`src/rtl/sc_statemachine_window.sv`:
```
// sc_statemachine_window: opens one of NUM_WINDOWS programmable {start,end} position windows.
// Define SC_STATEMACHINEWINDOW_COUNT_EN to add the saturating completed-window counter output.
module sc_statemachine_window #(
    parameter int  POS_WIDTH   = 8,
    parameter int  NUM_WINDOWS = 4,
    localparam int IDX_WIDTH   = (NUM_WINDOWS > 1) ? $clog2(NUM_WINDOWS) : 1
) (
    input  logic                 SC_STATEMACHINEWINDOW_CLOCK_50,
    input  logic                 SC_STATEMACHINEWINDOW_RESET_InHigh,
    input  logic                 SC_STATEMACHINEWINDOW_startButton_InLow,
    input  logic [POS_WIDTH-1:0] SC_STATEMACHINEWINDOW_FLAG_InLow,
    input  logic                 SC_STATEMACHINEWINDOW_LOAD_InHigh,
    input  logic [IDX_WIDTH-1:0] SC_STATEMACHINEWINDOW_LOADIDX,
    input  logic [POS_WIDTH-1:0] SC_STATEMACHINEWINDOW_LOADSTART,
    input  logic [POS_WIDTH-1:0] SC_STATEMACHINEWINDOW_LOADEND,
    output logic                 SC_STATEMACHINEWINDOW_SENAL,
    output logic [IDX_WIDTH-1:0] SC_STATEMACHINEWINDOW_WINIDX,
    output logic                 SC_STATEMACHINEWINDOW_DONE,
    output logic                 SC_STATEMACHINEWINDOW_LOADERR
`ifdef SC_STATEMACHINEWINDOW_COUNT_EN
    ,
    output logic [7:0]           SC_STATEMACHINEWINDOW_COUNT
`endif
);

    typedef enum logic [2:0] {
        ST_RESET,
        ST_ARMED,
        ST_HOLD,
        ST_ACTIVE,
        ST_CLOSE
    } state_t;

    logic                 clk;
    logic                 rst;
    logic                 hold_req;
    logic [POS_WIDTH-1:0] flag;

    assign clk      = SC_STATEMACHINEWINDOW_CLOCK_50;
    assign rst      = SC_STATEMACHINEWINDOW_RESET_InHigh;
    assign hold_req = !SC_STATEMACHINEWINDOW_startButton_InLow;
    assign flag     = SC_STATEMACHINEWINDOW_FLAG_InLow;

    logic [POS_WIDTH-1:0]   tbl_start [NUM_WINDOWS];
    logic [POS_WIDTH-1:0]   tbl_end   [NUM_WINDOWS];
    logic [NUM_WINDOWS-1:0] tbl_valid;
    logic                   load_err_q;
    logic                   load_idx_ok;
    logic                   load_ordered;

    assign load_idx_ok  = 32'(SC_STATEMACHINEWINDOW_LOADIDX) < NUM_WINDOWS;
    assign load_ordered = SC_STATEMACHINEWINDOW_LOADSTART < SC_STATEMACHINEWINDOW_LOADEND;

    // NOTE: the table is cleared field by field on reset rather than left as uninitialised
    // storage, so no stale valid bit can open a window after reset; it therefore maps to flops.
    // NOTE: all sequential state uses <= so every flop samples pre-edge values; that is also
    // what makes a write on the same edge as an ARMED match invisible to that match.
    always_ff @(posedge clk) begin
        if (rst) begin
            for (int i = 0; i < NUM_WINDOWS; i++) begin
                tbl_start[i] <= '0;
                tbl_end[i]   <= '0;
            end
            tbl_valid  <= '0;
            load_err_q <= 1'b0;
        end else begin
            load_err_q <= SC_STATEMACHINEWINDOW_LOAD_InHigh && !(load_idx_ok && load_ordered);
            if (SC_STATEMACHINEWINDOW_LOAD_InHigh && load_idx_ok) begin
                tbl_start[SC_STATEMACHINEWINDOW_LOADIDX] <= SC_STATEMACHINEWINDOW_LOADSTART;
                tbl_end[SC_STATEMACHINEWINDOW_LOADIDX]   <= SC_STATEMACHINEWINDOW_LOADEND;
                tbl_valid[SC_STATEMACHINEWINDOW_LOADIDX] <= load_ordered;
            end
        end
    end

    logic                 hit;
    logic [IDX_WIDTH-1:0] hit_idx;
    logic [POS_WIDTH-1:0] hit_end;

    // Scanning downwards lets the lowest matching index be the last one written.
    // NOTE: every variable assigned here gets a default first, so no latch is inferred.
    always_comb begin
        hit     = 1'b0;
        hit_idx = '0;
        hit_end = '0;
        for (int i = NUM_WINDOWS - 1; i >= 0; i--) begin
            if (tbl_valid[i] && (tbl_start[i] == flag)) begin
                hit     = 1'b1;
                hit_idx = IDX_WIDTH'(i);
                hit_end = tbl_end[i];
            end
        end
    end

    state_t               state_q, state_d;
    logic [IDX_WIDTH-1:0] win_idx_q, win_idx_d;
    logic [POS_WIDTH-1:0] win_end_q, win_end_d;

    always_ff @(posedge clk) begin
        if (rst) begin
            state_q   <= ST_RESET;
            win_idx_q <= '0;
            win_end_q <= '0;
        end else begin
            state_q   <= state_d;
            win_idx_q <= win_idx_d;
            win_end_q <= win_end_d;
        end
    end

    always_comb begin
        state_d   = state_q;
        win_idx_d = win_idx_q;
        win_end_d = win_end_q;
        case (state_q)
            ST_RESET: state_d = ST_ARMED;
            ST_ARMED: begin
                if (hold_req) begin
                    state_d = ST_HOLD;
                end else if (hit) begin
                    state_d   = ST_ACTIVE;
                    win_idx_d = hit_idx;
                    win_end_d = hit_end;
                end
            end
            ST_HOLD: begin
                if (!hold_req) state_d = ST_ARMED;
            end
            // The hold request aborts an open window even on its end position.
            ST_ACTIVE: begin
                if (hold_req) begin
                    state_d = ST_HOLD;
                end else if (flag == win_end_q) begin
                    state_d = ST_CLOSE;
                end
            end
            ST_CLOSE: state_d = ST_ARMED;
            default:  state_d = ST_RESET;
        endcase
    end

    assign SC_STATEMACHINEWINDOW_SENAL   = (state_q == ST_ACTIVE);
    assign SC_STATEMACHINEWINDOW_DONE    = (state_q == ST_CLOSE);
    assign SC_STATEMACHINEWINDOW_WINIDX  = win_idx_q;
    assign SC_STATEMACHINEWINDOW_LOADERR = load_err_q;

`ifdef SC_STATEMACHINEWINDOW_COUNT_EN
    logic [7:0] done_cnt_q;

    always_ff @(posedge clk) begin
        if (rst) begin
            done_cnt_q <= '0;
        end else if ((state_q == ST_CLOSE) && (done_cnt_q != 8'hFF)) begin
            done_cnt_q <= done_cnt_q + 8'd1;
        end
    end

    assign SC_STATEMACHINEWINDOW_COUNT = done_cnt_q;
`else
    // Without the counter option no completion history is kept.
`endif

endmodule
```
`config.mk`:
```
export PLATFORM = ihp-sg13g2
export DESIGN_NAME = sc_statemachine_window
export DESIGN_NICKNAME = d
export VERILOG_FILES = /design/src/rtl/sc_statemachine_window.sv
export SDC_FILE = /design/constraint.sdc
export NUM_CORES = 1
export LEC_CHECK = 0
export BUFFER_PORTS_ARGS = -buffer_cell sg13g2_buf_4
export CAP_MARGIN = 40
export CORE_MARGIN = 24
export CORE_UTILIZATION = 55
export CTS_BUF_LIST = sg13g2_buf_4 sg13g2_buf_8
export CTS_CLUSTER_SIZE = 6
export DETAILED_ROUTE_END_ITERATION = 12
export PLACE_DENSITY = 0.76
export SKIP_CTS_REPAIR_TIMING = 1
export SLEW_MARGIN = 0
export SYNTH_ARGS = -nofsm -noshare
export SYNTH_HDL_FRONTEND = slang
export SYNTH_SLANG_ARGS = --single-unit
export TNS_END_PERCENT = 1
```
`constraint.sdc`:
```
create_clock -name SC_STATEMACHINEWINDOW_CLOCK_50 -period 1.26 [get_ports SC_STATEMACHINEWINDOW_CLOCK_50]
set_clock_uncertainty 0.15 [all_clocks]
set_input_delay 0.063 -clock SC_STATEMACHINEWINDOW_CLOCK_50 [delete_from_list [all_inputs] [get_ports SC_STATEMACHINEWINDOW_CLOCK_50]]
set_output_delay 0.063 -clock SC_STATEMACHINEWINDOW_CLOCK_50 [all_outputs]
set_load 0.01 [all_outputs]
```
---- Word level (Yosys, flattened, before mapping) ----
Memory sizes are Yosys's and may differ from the RTL's.
Index checks and enable logic that the tools add are counted.
operators by class
  $lt $le $gt $ge ......................... 3
  eq/ne operators ......................... 12
  multiplexer cells ....................... 32
  reductions and logical operators ........ 13
operators by type and width
  operator                                                                              number
  8-bit 2-to-1 mux                                                                      6
  8-bit == test                                                                         5
  8-bit OR reduction                                                                    2
  3-bit 2-to-1 mux                                                                      5
  1-bit 2-to-1 mux                                                                      12
  2-bit 2-to-1 mux                                                                      6
  3-bit case mux with 4 select lines                                                    1
  8-bit < comparator                                                                    1
  3-bit by 2-bit == test with 1-bit output (second input constant)                      2
  1-bit logical AND                                                                     6
  3-bit AND reduction                                                                   2
  4-bit bitwise mux                                                                     1
  3-bit by 1-bit == test with 1-bit output (second input constant)                      1
  3-bit == test (second input constant)                                                 1
  3-bit logical NOT                                                                     1
  2-bit by 3-bit < comparator with 1-bit output (second input constant)                 1
  3-bit by 2-bit != test with 1-bit output (second input constant)                      1
  3-bit != test (second input constant)                                                 1
  1-bit demux with 2-bit select                                                         1
  2-bit by 1-bit greater-or-equal comparator with 1-bit output (second input constant)  1
  2-bit != test (second input constant)                                                 1
  2-bit OR reduction                                                                    1
  1-bit logical NOT                                                                     1
word-level totals
  flip-flop bits (word level) ............. 18
  RAM bits ................................ 64
  input bits .............................. 30
  output and inout port bits .............. 5
  logic and storage cells ................. 67
  memories kept ........................... 2
memories
  memory     depth  width  read ports  clocked after Yosys merged registers in  write ports  RTL line  RTL
  tbl_end    4      8      4           0                                        4            45        logic [POS_WIDTH-1:0] tbl_end [NUM_WINDOWS];
  tbl_start  4      8      4           0                                        4            44        logic [POS_WIDTH-1:0] tbl_start [NUM_WINDOWS];

---- Depth between registers and ports, before layout ----
An unclocked memory read counts as a cell.
  depth after elaboration ................. 10
  gate-level depth with buffers ........... 10
  gate-level depth less buffers ........... 6

---- Worst setup path after synthesis ----
OpenSTA, ideal clock, no wires.
  path kind ............................... reg2reg
  from .................................... memory tbl_start[1][7]
  to ...................................... register win_end_q[0]
  setup time .............................. 0.127 ns
  arrival time ............................ 1.112 ns
  required time ........................... 0.983 ns
  slack ................................... -0.129 ns
  cell stages (with the launch flop) ...... 9
  path buffers ............................ 2
  period minus slack after synthesis ...... 1.389 ns
  cells stage by stage .................... dfrbpq_1 > xor2_1 > nor4_2 > nand3_1 > buf_4 > nand4_1 > nand3_1 > buf_4 > o21ai_1
RTL lines
  element                 RTL line  RTL
  start: declaration      44
  end signal: assignment  107       win_end_q <= win_end_d;
  end: declaration        97        logic [POS_WIDTH-1:0] win_end_q, win_end_d;

==> metrics.txt <==
status=finished, violations left; failing checks=hold timing, fanout limit, setup timing; max-fanout violation count=1; Critical-path top delay cell=dlygate4sd3_1; Final Slew Violations=0; GR Util All Layers=0.0834; worst skew pair latency=~0.33 ns; most used cell, CP=dlygate4sd3_1; crit-path cells=buf_4, dlygate4sd3_1, nand2_1, nor2_1, buf_1, nand3_1, a21oi_1, dlygate4sd3_1; WL final=around 19,000 um; Synth Warn #=1; CP Max Fanout=8; CTS tree=done; std cell rows=32; DP HPWL=14,800 um; critical path's top delay family=buffers and inverters; CTS root buffer=buf_4; Vias/cell=5.79; vias in the first global route=roughly 4,700; Synth Register Bits=between 80 and 90; slowest cell delay on critical path=0.42 ns; Post-Syn Area=8710 um^2; register area share after synthesis=0.461; Peak VDD IR=16.1 mV; worst hold margin=-0.00271 ns; well tap count=0; Sink Count=82; most common cell after layout, fill and taps aside=buf_1; Layout Nets=816; fraction of layout cells with a size suffix above 1=0.0952; Worst setup SP type=input pin; Overflow after GRT=0; largest net degree at the start of global routing=17; Pre-Repair DR Iteration Count=4; first-pass GRT wire length=about 30,000 um; Max-cap violations=0; Metal3 Wirelength=8350 um; Worst Path Buf+Inv=4; post-layout minimum cycle time=about 1.5 ns; fin crit share=1.17; CP arrival=1.54 ns; Starting Density=0.572; WL/cell=23.7 um; post-route DRC violation count=0; htree depth=4; Syn Area/Cell=15.2 um^2; RSZ-0062 raised after global routing=true; CTS clk-pin slew, worst paths=0.03 ns; Area Growth Syn to Fin=27.9%; leak pwr=321 nW; fmax=680 MHz; # port buffers=34; I/O pin count=35; path type of the worst setup path=input pin to flip-flop; GP Congestion=~0.5; worst min-delay path class=input pin to flip-flop; max_slew headroom=0.902; die area=30,200 um^2; Antenna Violating Nets Remaining=0; library cells used by synthesis=33; PnR worst setup slack=-0.210 ns; most frequent cells in the layout=buf_1, tiehi, dfrbpq_1, nand2_1, nand3_1; wire length on Metal2=9950 um; DR vias=4,623; Critical Path End Type=flip-flop; Fin. Hold Viols=2; Syn Inst Count=574; Least-Margin Pin Slew=0.245 ns; PD cells=521 nW/um^2; clk buf depth=2; Die Wd=around 170 um; required time of the worst setup path=1.33 ns; pre-CTS setup slack=-0.299 ns; initial antenna violation count=0; die extent in y=174 um; WL Metal4=591 um; ANT cells=0; DR iter-0 viols=roughly 270; area of the core=15,200 um^2; count of final setup violators=18; TritonCTS buffer count=17
per-stage QoR:
stage	power, mW	cell area, um^2	TNS (ns)	util	std cells
floorplan	3.90	9300	-0.992	-	655
global placement	4.05	10200	-2.00	0.671	743
detailed placement	4.07	10200	-2.59	0.671	743
CTS	5.76	10700	-2.75	0.702	774
global route	5.98	11100	-4.06	0.732	798
finish	5.81	11100	-2.15	0.732	798
state kept, by name, summed over array words and instances (netlist names):
signal / cells
tbl_end: 32
tbl_start: 32
win_end_q: 8
tbl_valid: 4
state_q: 3
SC_STATEMACHINEWINDOW_WINIDX: 2
SC_STATEMACHINEWINDOW_LOADERR: 1
final cells by class:
cell class | instances | area, um^2
clock buffer | 17 | 392
clock inverter | 14 | 76.2
fill | 702 | 4080
inverter | 25 | 136
multi-input combinational | 409 | 4070
sequential | 82 | 4020
tie | 82 | 595
timing repair buffer | 169 | 1850
worst reg2reg max path: cells and delay by family (launching register included):
family	cells	stage delay (ns)
buffers and inverters	3	0.36
DFF	1	0.19
and+or+nand+nor	4	0.45
AOI/OAI and AO/OA	1	0.09
xor gates and xnor gates	1	0.11
where the power goes:
group          internal (mW)  switching [mW]
clock                  0.991           0.725
combinational          0.201           0.283
sequential              3.58          0.0216
total                   4.78            1.03
kinds of logic after synthesis:
group / count (synthesis) / share of synthesized area
DFF: 82 / 0.461
xor gates and xnor gates: 40 / 0.0667
and+or+nand+nor: 237 / 0.239
other: 1 / 0.000834
buffers and inverters: 82 / 0.0742
muxes: 15 / 0.0313
AOI/OAI and AO/OA: 117 / 0.126
cell usage after synthesis:
library cell,number,area [um^2]
nor2_1,12,87.1
and3_1,2,25.4
a22oi_1,2,21.7
xor2_1,21,305
or2_1,1,9.07
buf_8,1,23.6
inv_1,25,136
nor4_2,1,21.8
buf_4,4,58.1
nand2b_1,5,45.4
tiehi,1,7.26
a221oi_1,5,72.6
o21ai_1,37,336
nand2_2,1,10.9
buf_16,1,45.4
or3_1,2,25.4
mux2_1,15,272
nor3_1,7,63.5
and4_1,2,29.0
nor2b_1,17,154
dfrbpq_1,82,4020
nand4_1,17,185
xnor2_1,19,276
nor4_1,10,109
and2_1,4,36.3
nand2_1,81,588
a21oi_1,71,644
buf_2,7,63.5
nor3_2,1,16.3
a21o_1,2,25.4
nand3b_1,2,25.4
buf_1,44,319
nand3_1,72,653
per-layer routing:
metal,up-vias,track usage,share of wire
Metal1,2382,-,-
Metal2,2111,0.208,0.53
Metal3,127,0.134,0.44
Metal4,3,0.000146,0.031
Metal5,-,0,0.0020
final timing paths:
check / from / end / slack (ns) / cells past startpoint
worst max register to register: tbl_start[2][5] / win_end_q[0] / -0.20 / 9
worst min register to register: tbl_end[1][4] / tbl_end[1][4] / 0.15 / 2
worst max-delay path: SC_STATEMACHINEWINDOW_LOAD_InHigh / tbl_start[2][0] / -0.21 / 8
worst min-delay path: SC_STATEMACHINEWINDOW_LOADIDX[0] / tbl_end[0][1] / -0.003 / 5
(Power assumes the default switching activity.)
